[src/rtl/encoder_pkg.sv]
// Shared widths and FSM state type for the 16-to-4 request encoder.
// Build option: ENCODER_ROUND_ROBIN_EN selects round-robin arbitration.
package encoder_pkg;
  localparam int VEC_W = 16;
  localparam int IDX_W = 4;

  typedef enum logic {
    IDLE,
    PRESENT
  } state_t;
endpackage

[src/rtl/request_encoder_16to4_if.sv]
// Request/grant bundle between a requester and the 16-to-4 encoder.
// The master drives requests and ready; the slave presents grants.
interface request_encoder_16to4_if;
  import encoder_pkg::*;

  logic             enable;
  logic [VEC_W-1:0] req_in;
  logic             out_ready;
  logic             out_valid;
  logic [IDX_W-1:0] out_index;
  logic [VEC_W-1:0] pending;

  modport master (
    output enable,
    output req_in,
    output out_ready,
    input  out_valid,
    input  out_index,
    input  pending
  );

  modport slave (
    input  enable,
    input  req_in,
    input  out_ready,
    output out_valid,
    output out_index,
    output pending
  );
endinterface

[src/rtl/pick_first_16.sv]
// Combinational first-one finder over a 16-bit vector.
// The search begins at start and wraps from bit 15 to bit 0.
module pick_first_16
  import encoder_pkg::*;
(
  input  logic [VEC_W-1:0] vec,
  input  logic [IDX_W-1:0] start,
  output logic             found,
  output logic [IDX_W-1:0] index
);

  logic [IDX_W-1:0] k;

  // Walk from start upward, keep the first set bit seen.
  always_comb begin
    found = 1'b0;
    index = '0;
    k     = '0;
    for (int i = 0; i < VEC_W; i++) begin
      k = start + IDX_W'(i);
      if (!found && vec[k]) begin
        found = 1'b1;
        index = k;
      end
    end
  end

endmodule

[src/rtl/request_encoder_16to4.sv]
// Sticky 16-bit request register encoded to a 4-bit grant index.
// Build option: ENCODER_ROUND_ROBIN_EN selects round-robin arbitration.
module request_encoder_16to4
  import encoder_pkg::*;
(
  input logic                   clk,
  input logic                   rst_n,
  request_encoder_16to4_if.slave bus
);

  state_t           state;
  state_t           state_nx;
  logic [VEC_W-1:0] pend_q;
  logic [VEC_W-1:0] pend_nx;
  logic [VEC_W-1:0] clr_mask;
  logic [VEC_W-1:0] set_mask;
  logic [IDX_W-1:0] idx_q;
  logic [IDX_W-1:0] idx_nx;
  logic [IDX_W-1:0] start;
  logic [IDX_W-1:0] pick;
  logic             found;
  logic             valid;
  logic             hs;

  assign valid         = (state == PRESENT);
  assign hs            = valid & bus.out_ready;
  assign bus.out_valid = valid;
  assign bus.out_index = idx_q;
  assign bus.pending   = pend_q;

  // A same-cycle set overrides the handshake clear.
  assign clr_mask = hs ? (VEC_W'(1) << idx_q) : '0;
  assign set_mask = bus.enable ? bus.req_in : '0;
  assign pend_nx  = (pend_q & ~clr_mask) | set_mask;

`ifdef ENCODER_ROUND_ROBIN_EN
  logic [IDX_W-1:0] rr_ptr;

  // Remember the last granted index; search resumes just past it.
  always_ff @(posedge clk or negedge rst_n) begin
    if (!rst_n) begin
      rr_ptr <= '1;
    end else if (hs) begin
      rr_ptr <= idx_q;
    end
  end

  assign start = rr_ptr + 1'b1;
`else
  assign start = '0;
`endif

  pick_first_16 u_pick (
    .vec   (pend_q),
    .start (start),
    .found (found),
    .index (pick)
  );

  // Pending register, grant index and FSM state.
  always_ff @(posedge clk or negedge rst_n) begin
    if (!rst_n) begin
      state  <= IDLE;
      pend_q <= '0;
      idx_q  <= '0;
    end else begin
      state  <= state_nx;
      pend_q <= pend_nx;
      idx_q  <= idx_nx;
    end
  end

  // Select in IDLE, hold the index in PRESENT until accepted.
  always_comb begin
    state_nx = state;
    idx_nx   = idx_q;
    unique case (state)
      IDLE: begin
        if (found) begin
          state_nx = PRESENT;
          idx_nx   = pick;
        end
      end
      PRESENT: begin
        if (hs) state_nx = IDLE;
      end
    endcase
  end

endmodule
[src/flat_wrapper.sv]
// flat-port wrapper written by rule: the top's interface ports become plain ports
module request_encoder_16to4_flat import encoder_pkg::*;
  (clk, rst_n, bus_enable, bus_req_in, bus_out_ready, bus_out_valid, bus_out_index, bus_pending);
  request_encoder_16to4_if bus_i ();
  input logic clk;
  input logic rst_n;
  input wire logic [$bits(bus_i.enable)-1:0] bus_enable;
  input wire logic [$bits(bus_i.req_in)-1:0] bus_req_in;
  input wire logic [$bits(bus_i.out_ready)-1:0] bus_out_ready;
  output wire logic [$bits(bus_i.out_valid)-1:0] bus_out_valid;
  output wire logic [$bits(bus_i.out_index)-1:0] bus_out_index;
  output wire logic [$bits(bus_i.pending)-1:0] bus_pending;
  assign bus_i.enable = bus_enable;
  assign bus_i.req_in = bus_req_in;
  assign bus_i.out_ready = bus_out_ready;
  assign bus_out_valid = bus_i.out_valid;
  assign bus_out_index = bus_i.out_index;
  assign bus_pending = bus_i.pending;
  request_encoder_16to4 u_core (.clk(clk), .rst_n(rst_n), .bus(bus_i));
endmodule
[config.mk]
export PLATFORM = ihp-sg13g2
export DESIGN_NAME = request_encoder_16to4_flat
export DESIGN_NICKNAME = d
export VERILOG_FILES = /design/src/rtl/encoder_pkg.sv /design/src/rtl/request_encoder_16to4_if.sv /design/src/rtl/pick_first_16.sv /design/src/rtl/request_encoder_16to4.sv /design/src/flat_wrapper.sv
export SDC_FILE = /design/constraint.sdc
export NUM_CORES = 1
export LEC_CHECK = 0
export CELL_PAD_IN_SITES_DETAIL_PLACEMENT = 0
export CELL_PAD_IN_SITES_GLOBAL_PLACEMENT = 1
export CORE_MARGIN = 20
export CORE_UTILIZATION = 25
export CTS_CLUSTER_DIAMETER = 200
export DETAILED_ROUTE_END_ITERATION = 8
export DONT_BUFFER_PORTS = 1
export GPL_TIMING_DRIVEN = 1
export PLACE_DENSITY = 0.48
export SYNTH_ARGS = -nofsm -noshare
export SYNTH_HDL_FRONTEND = slang
export SYNTH_SLANG_ARGS = --single-unit
export TNS_END_PERCENT = 20
[constraint.sdc]
create_clock -name clk -period 2.7 [get_ports clk]
set_input_delay 0.405 -clock clk [delete_from_list [all_inputs] [get_ports clk]]
set_output_delay 0.405 -clock clk [all_outputs]
set_load 0.05 [all_outputs]
==> run_results.csv, run 1 <==
group,metric,value,unit
run_status,status,"finished, final reports clean",
route,routedWlPerCell,37.33,um
sta,finalCritPeriodShare,45.68,%
run,drv_cap,0,
sta,period_minus_slack,1.233,ns
sta,drv_fanout,0,
critical_path,worstRegToRegCells,4,
clock_tree,cts_buffers,5,
sta,fmax,0.8107,GHz
clock_tree,cts_tree,"built",
synthesis,synth_cells,122,
route,wl_metal2,2.528,mm
critical_path,arrival,1.31,ns
synthesis,synth.area.mux_share,0,%
sta,hold_viol_final,0,
critical_path,crit_path_start_kind,"register",
die,ios,41,
synthesis,ys_ff_latch,21,
critical_path,ff2ff_setup_slack,1.47,ns
sta,worstMarginPinSlew,0.3409,ns
synthesis,syn_area_per_cell,15.84,um^2
die,core_area,7265,um^2
route,via_count,868,
die,dieArea,16360,um^2
grt,grt_pass1_vias,912,
critical_path,timing.critical_path.from,"u_core.bus.out_valid$_DFF_PN0_",
cells_and_area,antenna_cells,0,
route,ant_nets,0,
route,avgViaCountPerCell,6.729,
clock_tree,cts_setup_buffers,0,
sta,fin_hold_ws,0.2935,ns
critical_path,crit_slowest_cell,"dfrbpq_1",
clock_tree,clk_latency,0.19,ns
place,pre_cts_ws,1.478,ns
synthesis,synth_nets,142,
sta,maxSlewHeadroom,86.40,%
sta,setup_viol,0,
pwr,leakagePower,0.3300,uW
critical_path,crit_required,2.78,ns
clock_tree,h-tree-depth,2,
synthesis,ys_seq_area_share,53.25,%
worst_hold_path,hp-class,"input port to register",
cells_and_area,layout-drive-gt1-share,7.752,%
route,wl_metal4,56,um
critical_path,critPathKind,"register to register",
synthesis,synth_simple_gate_area_share,26.01,%
clock_tree,path_clk_slew,0.04,ns
pwr,power.density,349.4,nW/um^2
sta,finalClockSkew,0.004000,ns
place,gp_congestion,0.4951,
synthesis,netlist_area,1932,um^2
synthesis,synth_compound_area_share,15.95,%
critical_path,max_stage_delay,0.35,ns
grt,antenna_found_initial,0,
grt,grt_max_degree,22,
die,taps,0,
cells_and_area,mostFrequentLayoutCells,"nand2_1, dfrbpq_1, inv_1, o21ai_1",
critical_path,reg2reg_from,"u_core.bus.out_valid$_DFF_PN0_",
critical_path,crit_chain,"buf_1 > nand4_1 > o21ai_1 > nand2_1",
route,wl_metal3,2.230,mm
die,initial_core_util,26.60,%
clock_tree,clk_root_buffer_cell,"buf_4",
synthesis,synth_comb_area_leader,"simple AND/OR/NAND/NOR gates",
grt,grt_pass1_wl,6.948,mm
clock_tree,cts.repair.resized,0,
worst_hold_path,min_from,"bus_out_ready",
sta,setup_tns,0,ns
critical_path,endpoint_kind,"register",
cells_and_area,final_common_cell,"nand2_1",
synthesis,synthXorXnorAreaFrac,0,%
synthesis,synth_cell_types,19,
die,rows,22,
critical_path,crit_path_max_fanout,8,
grt,gr-total-overflow,0,
clock_tree,cts_hold_buf,0,
cells_and_area,syn_to_final_growth,4.131,%
grt,grt_util_all_layers,4.170,%
route,totalWireLength,4.815,mm
critical_path,crit_path_end,"u_core.bus.pending[10]$_DFF_PN0_",
sta,slew_viol_final,0,
critical_path,r2r-end,"u_core.bus.pending[10]$_DFF_PN0_",
place,hpwl,3.860,mm
cells_and_area,nets,148,
place,portBuffers,0,
route,drt_pass1_iterations,3,
sta,rsz0062_at_grt,"false",
clock_tree,cts_buffer_depth,2,
route,drc,0,
die,fp.dieH,127.9,um
sta,fin_ws,1.467,ns
pwr,irDropWorstVdd,0.6848,mV
die,die-width,127.9,um
synthesis,yosysWarnings,1,
clock_tree,cts_sinks,21,
route,drtIter0Drc,62,
-- layout make-up --
cell class,instances,area [um^2]
fillers,517,5253
clock inverters,3,16.33
inverters,14,76.20
flip-flops and latches,21,1029
clock buffers,5,72.58
repair buffers,1,7.258
multi-input cells,85,811.0
-- layer usage --
layer	vias up	global-route usage, %	part of all wire, %
Metal1	450	-	-
Metal2	410	10.01	53
Metal3	8	7.016	46
Metal4	0	0	1.2
Metal5	-	0	0
-- state kept, by name (all words and copies together) (netlist names) --
| register | flops |
|---|---|
| u_core.bus.pending | 16 |
| u_core.bus.out_valid | 1 |
| u_core.bus.out_index | 4 |
-- metrics by stage --
stage / util (%) / cells / power (uW) / instance area (um^2)
finish: 27.70 / 129 / 703.0 / 2012
detailed placement: 26.47 / 121 / 563.3 / 1923
CTS: 27.70 / 129 / 709.4 / 2012
global placement: 26.47 / 121 / 562.9 / 1923
floorplan: - / 122 / 539.1 / 1932
global route: 27.70 / 129 / 731.8 / 2012
-- critical path: cells and delay by family (launching register included) --
kind,cells,cell delay [ns]
AOI/OAI and AO/OA,1,0.18
DFF,1,0.35
buffers and inverters,1,0.22
and+or+nand+nor,2,0.37
-- worst min-delay path by stage --
| stage | endpoint | cells past startpoint | slack (ns) |
|---|---|---|---|
| global route | u_core.bus.out_valid$_DFF_PN0_ | 1 | 0.28 |
| finish | u_core.bus.out_valid$_DFF_PN0_ | 1 | 0.29 |
| floorplan | u_core.bus.pending[15]$_DFF_PN0_ | 2 | 0.43 |
| global placement | u_core.bus.pending[14]$_DFF_PN0_ | 2 | 0.47 |
| CTS | u_core.bus.out_valid$_DFF_PN0_ | 1 | 0.29 |
| detailed placement | u_core.bus.pending[15]$_DFF_PN0_ | 2 | 0.48 |
-- logic make-up (layout without fill, tap and decap cells) --
kind of cell	count (synthesis)	in the layout
AOI/OAI and AO/OA	31	31
buffers and inverters	16	23
DFF	21	21
and+or+nand+nor	54	54
-- report_power, final --
| part | internal [uW] | switching (uW) |
|---|---|---|
| clock network | 71.6 | 74.2 |
| logic | 18.7 | 29.7 |
| registers | 429 | 79.3 |
-- synth_stat cells --
cell	number	area, um^2
a21oi_1	6	54.43
a221oi_1	3	43.55
a22oi_1	6	65.09
and4_1	1	14.52
buf_1	1	7.258
buf_2	1	9.072
dfrbpq_1	21	1029
inv_1	14	76.20
nand2_1	28	203.2
nand2_2	1	10.89
nand2b_1	5	45.36
nand3b_1	2	25.40
nand4_1	3	32.66
nor2_1	4	29.03
nor2b_1	1	9.072
nor3_1	2	18.14
nor4_2	4	87.09
o21ai_1	16	145.2
or2_1	3	27.22
No activity file was read; power rests on OpenSTA's default activity.
==> run 2: changes to the inputs <==
==> constraint.sdc (replaced) <==
create_clock -name clk -period 1.2 [get_ports clk]
set_input_delay 0.18 -clock clk [delete_from_list [all_inputs] [get_ports clk]]
set_output_delay 0.18 -clock clk [all_outputs]
set_load 0.05 [all_outputs]
==> run 2 against run 1 <==
Compared with the run above:
- flip-flop and latch count is the same
- clock skew shrank 0.0024 ns
- die area is the same
- largest power group unchanged
- highest routed layer unchanged
==> run_results.csv, run 2 (synthesis results as in run 1) <==
group,metric,value,unit
critical_path,path_depth,5,
critical_path,crit_top_cell,"nor4_2",
pwr,net-switching-power,409.9,uW
worst_hold_path,worstHoldPathCells,1,
sta,rsz0062_at_grt,"false",
grt,grt_max_degree,22,
die,fp.dieH,127.9,um
critical_path,crit_required,1.26,ns
critical_path,crit_path_max_fanout,4,
route,routedWlPerCell,32.17,um
route,via_count,936,
sta,setup_tns,0,ns
sta,fin_hold_ws,0.07089,ns
cells_and_area,antenna_cells,0,
die,ios,41,
critical_path,crit_slowest_cell,"nor4_2",
clock_tree,cts.repair.resized,0,
grt,grt_pass1_wl,7.524,mm
route,drc,0,
critical_path,cp_num_buf_inv,0,
run_status,status,"finished, final reports clean",
critical_path,max_stage_delay,0.24,ns
cells_and_area,final_common_cell,"nand2_1",
sta,hold_viol_final,0,
critical_path,critPathKind,"register to register",
pwr,p_sw_share,25.63,%
die,core_area,7265,um^2
place,portBuffers,0,
clock_tree,cts_buffer_depth,2,
place,post_dp_cell_area,2083,um^2
pwr,p_int,1189,uW
cells_and_area,finalNonFillerCells,151,
cells_and_area,mostFrequentLayoutCells,"nand2_1, buf_1, dfrbpq_1, inv_1, o21ai_1",
pwr,clkPwrFrac,19.8,%
route,wl_metal2,2.613,mm
cells_and_area,layout-drive-gt1-share,6.623,%
pwr,combPwrFrac,17.7,%
sta,worstMarginPinSlew,0.3533,ns
place,gp_congestion,0.4960,
sta,maxSlewHeadroom,85.91,%
clock_tree,cts_setup_buffers,0,
cells_and_area,nets,170,
sta,drv_fanout,0,
critical_path,endpoint_kind,"register",
cells_and_area,largest_reg_flops,16,
route,wl_metal4,79,um
clock_tree,h-tree-depth,2,
clock_tree,cts_hold_buf,0,
clock_tree,path_clk_slew,0.04,ns
pwr,seqPwrFrac,62.5,%
sta,fmax,0.9561,GHz
place,hpwl,4.037,mm
clock_tree,cts_tree,"built",
die,rows,22,
critical_path,crit_chain,"nor4_2 > nand2_2 > nor4_2 > a221oi_1 > a22oi_1",
place,dp_cells,143,
cells_and_area,fin_area,2172,um^2
clock_tree,clk_latency,0.19,ns
critical_path,arrival,1.10,ns
run,drv_cap,0,
pwr,leakagePower,0.3209,uW
clock_tree,clk_root_buffer_cell,"buf_4",
grt,gr-total-overflow,0,
die,dieArea,16360,um^2
route,wl_metal3,2.165,mm
route,ant_nets,0,
clock_tree,cts_sinks,21,
critical_path,worstRegToRegCells,5,
route,drtIter0Drc,32,
worst_hold_path,hp-class,"input port to register",
sta,slew_viol_final,0,
grt,antenna_found_initial,0,
route,drt_pass1_iterations,4,
cells_and_area,nFillCells,511,
sta,period_minus_slack,1.046,ns
sta,setup_viol,0,
die,taps,0,
clock_tree,cts_buffers,5,
sta,finalCritPeriodShare,87.16,%
grt,grt_util_all_layers,4.480,%
cells_and_area,syn_to_final_growth,12.39,%
die,die-width,127.9,um
critical_path,critPathTopFamily,"simple AND/OR/NAND/NOR gates",
sta,finalClockSkew,0.001591,ns
pwr,power.density,736.4,nW/um^2
route,totalWireLength,4.858,mm
critical_path,crit_path_start_kind,"register",
die,initial_core_util,26.60,%
pwr,irDropWorstVdd,6.069,mV
route,avgViaCountPerCell,6.199,
grt,grt_pass1_vias,1050,
## run 2: cell count changes in the layout (fill, tap and decap cells not counted), sizes merged
cell and change:
buf +22
## run 2: worst paths after layout
kind,slack (ns),to,from
setup / recovery,0.15,u_core.bus.out_index[0]$_DFFE_PN0P_,u_core.bus.pending[2]$_DFF_PN0_
hold / removal,0.07,u_core.bus.out_valid$_DFF_PN0_,bus_out_ready
setup reg to reg,0.15,u_core.bus.out_index[0]$_DFFE_PN0P_,u_core.bus.pending[2]$_DFF_PN0_
hold reg to reg,0.36,u_core.bus.out_index[2]$_DFFE_PN0P_,u_core.bus.out_index[2]$_DFFE_PN0P_
max in group asynchronous,1.08,u_core.bus.pending[7]$_DFF_PN0_,rst_n
min in group asynchronous,0.09,u_core.bus.pending[11]$_DFF_PN0_,rst_n
## run 2: cell type report
cell class | instances | area (um^2) | area share, %
sequential | 21 | 1029 | 47.37
timing repair buffer | 23 | 166.9 | 7.686
clock inverter | 3 | 16.33 | 0.7519
clock buffer | 5 | 72.58 | 3.342
inverter | 14 | 76.20 | 3.509
multi-input combinational | 85 | 811.0 | 37.34
## run 2: power groups by stage
stage          clock network, uW  logic, uW  registers [uW]
2_1_floorplan                  0       84.2            1130
3_3_place_gp                   0        286            1010
3_5_place_dp                   0        287            1010
4_1_cts                      327        288            1000
5_1_grt                      357        311            1010
6_report                     316        283            1000
## run 2: per-stage QoR
| stage | total power, uW | setup WS [ns] | utilization, % |
|---|---|---|---|
| floorplan | 1213 | 0.1575 | - |
| global placement | 1295 | 0.1844 | 28.67 |
| detailed placement | 1298 | 0.1846 | 28.67 |
| CTS | 1616 | 0.1750 | 29.90 |
| global route | 1674 | 0.07210 | 29.90 |
| finish | 1599 | 0.1541 | 29.90 |
## run 2: worst register-to-register path, delay by kind of cell, from the launching register on
family,cells,stage delay (ns)
AND/OR/NAND/NOR,3,0.51
flip-flops,1,0.19
AO/OA/AOI/OAI,2,0.22
## run 2: routing by layer
layer | share of wire [%] | global-route usage [%] | up-vias
Metal2 | 54 | 11.24 | 434
Metal1 | - | - | 492
Metal4 | 1.6 | 0 | 0
Metal5 | 0 | 0 | -
Metal3 | 45 | 7.171 | 10
==> run 3: changes to the inputs <==
--- a/config.mk
+++ b/config.mk
@@ -5,6 +5,7 @@
 export SDC_FILE = /design/constraint.sdc
 export NUM_CORES = 1
 export LEC_CHECK = 0
+export ABC_AREA = 0
 export CELL_PAD_IN_SITES_DETAIL_PLACEMENT = 0
 export CELL_PAD_IN_SITES_GLOBAL_PLACEMENT = 1
 export CORE_MARGIN = 20
@@ -13,8 +14,9 @@
 export DETAILED_ROUTE_END_ITERATION = 8
 export DONT_BUFFER_PORTS = 1
 export GPL_TIMING_DRIVEN = 1
-export PLACE_DENSITY = 0.48
+export PLACE_DENSITY = 0.45
 export SYNTH_ARGS = -nofsm -noshare
 export SYNTH_HDL_FRONTEND = slang
+export SYNTH_HIERARCHICAL = 1
 export SYNTH_SLANG_ARGS = --single-unit
 export TNS_END_PERCENT = 20
==> run 3 against run 2 <==
Compared with the run above:
- the run now ends with negative setup slack unresolved
- fmax is 42% lower
- combinational power rose to 6.7 times the previous value
- clock-buffer cell count is the same
- cell area grew to 3.2 times the previous value
- sequential share of layout area is 32 points lower
- largest cell class is now multi-input gates
- highest routed layer unchanged
==> run_results.csv, run 3 <==
group,metric,value,unit
die,die-width,196.8,um
sta,maxSlewHeadroom,83.58,%
sta,hold_viol_final,0,
synthesis,ys_seq_area_share,16.73,%
sta,setup_viol,5,
route,wl_metal3,8.296,mm
route,avgViaCountPerCell,7.015,
pwr,irDropWorstVdd,6.259,mV
synthesis,netlist_area,6149,um^2
cells_and_area,fin_area,6893,um^2
pwr,leakagePower,1.065,uW
critical_path,r2r-end,"u_core/bus.out_index[0]$_DFFE_PN0P_",
route,drt_pass1_iterations,4,
place,post_dp_cell_area,6702,um^2
die,fp.dieH,196.8,um
grt,grt_pass1_wl,27.26,mm
critical_path,crit_path_start_kind,"register",
synthesis,synth_simple_gate_area_share,21.25,%
synthesis,syn_area_per_cell,14.30,um^2
route,wl_metal2,9.336,mm
run_status,status,"finished with violations",
sta,slew_viol_final,0,
sta,worstMarginPinSlew,0.4116,ns
pwr,power.density,525.6,nW/um^2
place,gp_congestion,0.5237,
clock_tree,clk_latency,0.14,ns
sta,finalCritPeriodShare,149.2,%
place,portBuffers,0,
critical_path,endpoint_kind,"register",
sta,finalClockSkew,0.002672,ns
clock_tree,cts_buffer_depth,2,
grt,gr-total-overflow,0,
critical_path,crit_path_max_fanout,3,
grt,grt_pass1_vias,3711,
critical_path,arrival,1.82,ns
route,ant_nets,0,
sta,drv_fanout,0,
cells_and_area,layout-drive-gt1-share,4.808,%
cells_and_area,syn_to_final_growth,12.10,%
run_status,violations,"negative setup slack",
route,wl_metal4,508,um
synthesis,yosys.area.top_type,"mux4_1",
die,taps,0,
synthesis,synth.area.mux_share,34.32,%
route,drc,0,
place,hpwl,14.57,mm
clock_tree,path_clk_slew,0.03,ns
die,rows,40,
synthesis,synth_cell_types,35,
critical_path,reg2reg_from,"u_core/bus.pending[12]$_DFF_PN0_",
clock_tree,cts_sinks,21,
cells_and_area,finalNonFillerCells,520,
grt,antenna_found_initial,0,
grt,grt_util_all_layers,6.161,%
grt,grt_max_degree,60,
cells_and_area,antenna_cells,0,
cells_and_area,mostFrequentLayoutCells,"buf_1, mux2_1, o21ai_1, nand2_1, inv_1",
clock_tree,cts_buffers,5,
synthesis,synth_compound_area_share,16.98,%
die,initial_core_util,25.99,%
route,totalWireLength,18.14,mm
synthesis,yosysWarnings,5,
clock_tree,clk_root_buffer_cell,"buf_8",
synthesis,synthXorXnorAreaFrac,2.125,%
sta,fin_ws,-0.5900,ns
place,dp_cells,508,
cells_and_area,final_common_cell,"buf_1",
run,drv_cap,0,
worst_hold_path,hp-class,"input port to asynchronous set/reset pin",
synthesis,synth.area.top_cells,"mux4_1, dfrbpq_1, mux2_1",
synthesis,synth_cells,430,
place,pre_cts_ws,-0.6381,ns
critical_path,crit_required,1.23,ns
route,drtIter0Drc,161,
synthesis,netlist.area_leader.share,20.45,%
clock_tree,cts_hold_buf,0,
sta,fmax,0.5587,GHz
cells_and_area,nets,539,
critical_path,worstRegToRegCells,11,
clock_tree,cts_tree,"built",
route,routedWlPerCell,34.89,um
cells_and_area,largest_reg_flops,16,
die,core_area,23660,um^2
die,dieArea,38740,um^2
critical_path,critPathKind,"register to register",
clock_tree,h-tree-depth,2,
synthesis,ys_ff_latch,21,
synthesis,ys.flop_type,"dfrbpq_1",
synthesis,ys_top_cells_by_count,"mux2_1, o21ai_1, nand2_1, mux4_1, inv_1",
die,ios,41,
route,via_count,3648,
critical_path,ff2ff_setup_slack,-0.59,ns
sta,period_minus_slack,1.790,ns
synthesis,synth.most_common_cell,"mux2_1",
sta,rsz0062_at_grt,"true",
synthesis,synth_comb_area_leader,"multiplexers",
[run 3: cell count changes after synthesis, moves of 14 or more]
cell     delta
o21ai_1    +28
a22oi_1    +17
inv_1      +17
nor2b_1    +14
buf_1      +29
mux4_1     +33
nor2_1     +15
mux2_1     +47
[run 3: layout make-up]
type / count / area, um^2
clock buffer: 5 / 117.9
inverter: 31 / 168.7
clock inverter: 3 / 16.33
tie: 6 / 43.55
sequential: 21 / 1034
timing repair buffer: 119 / 889.1
fill: 1666 / 16770
multi-input combinational: 335 / 4623
[run 3: cells by family after synthesis]
family / after synthesis
xor gates and xnor gates: 9
buffers and inverters: 73
AOI/OAI and AO/OA: 102
muxes: 80
DFF: 21
other: 1
and+or+nand+nor: 144
[run 3: repair_timing]
item / 4_1_cts / 5_1_grt
setup buffers: 2 / 2
pin swaps: 5 / 3
setup endpoints to repair: 5 / 5
resized for setup: 4 / 0
[run 3: worst max-delay path: stages (launching register included)]
cell      delay, ns
dfrbpq_1       0.18
mux2_1         0.13
mux4_1         0.25
mux2_1         0.15
or3_1          0.18
nor4_2         0.13
buf_2          0.13
nand4_1        0.13
and3_1         0.13
buf_1          0.08
a22oi_1        0.09
mux2_1         0.11
[run 3: worst max-delay path by stage]
stage                                           startpoint                                   to  slack, ns  depth (start not counted)
after floorplan            u_core/bus.pending[5]$_DFF_PN0_  u_core/bus.out_index[1]$_DFFE_PN0P_      -0.74                         12
after global placement     u_core/bus.pending[5]$_DFF_PN0_  u_core/bus.out_index[0]$_DFFE_PN0P_      -0.66                         10
after detailed placement   u_core/bus.pending[5]$_DFF_PN0_  u_core/bus.out_index[0]$_DFFE_PN0P_      -0.64                         10
after CTS                 u_core/bus.pending[12]$_DFF_PN0_  u_core/bus.out_index[0]$_DFFE_PN0P_      -0.56                         10
after global routing      u_core/bus.pending[12]$_DFF_PN0_  u_core/bus.out_index[0]$_DFFE_PN0P_      -0.70                         11
final                     u_core/bus.pending[12]$_DFF_PN0_  u_core/bus.out_index[0]$_DFFE_PN0P_      -0.59                         11
[run 3: through the flow]
step	hold slack (ns)	setup TNS [ns]	power [uW]	util, %
after floorplan	0.2735	-3.342	2530	-
after global placement	0.2814	-2.986	3040	28.33
after detailed placement	0.2796	-2.941	3034	28.33
after CTS	0.1219	-2.642	3572	29.06
after global routing	0.1172	-3.364	3825	29.13
final	0.1297	-2.831	3623	29.13
[run 3: per-layer routing]
metal	vias up	share of wire, %	GRT usage [%]
Metal3	94	46	10.05
Metal4	0	2.8	0.1487
Metal5	-	0	0
Metal2	1755	51	15.01
Metal1	1799	-	-
[run 3: report_power, final]
group          internal [uW]  total, uW  switching, uW
Clock                    315        532            216
Combinational            764       1910           1150
Sequential              1080       1180           95.2
Total                   2160       3620           1460
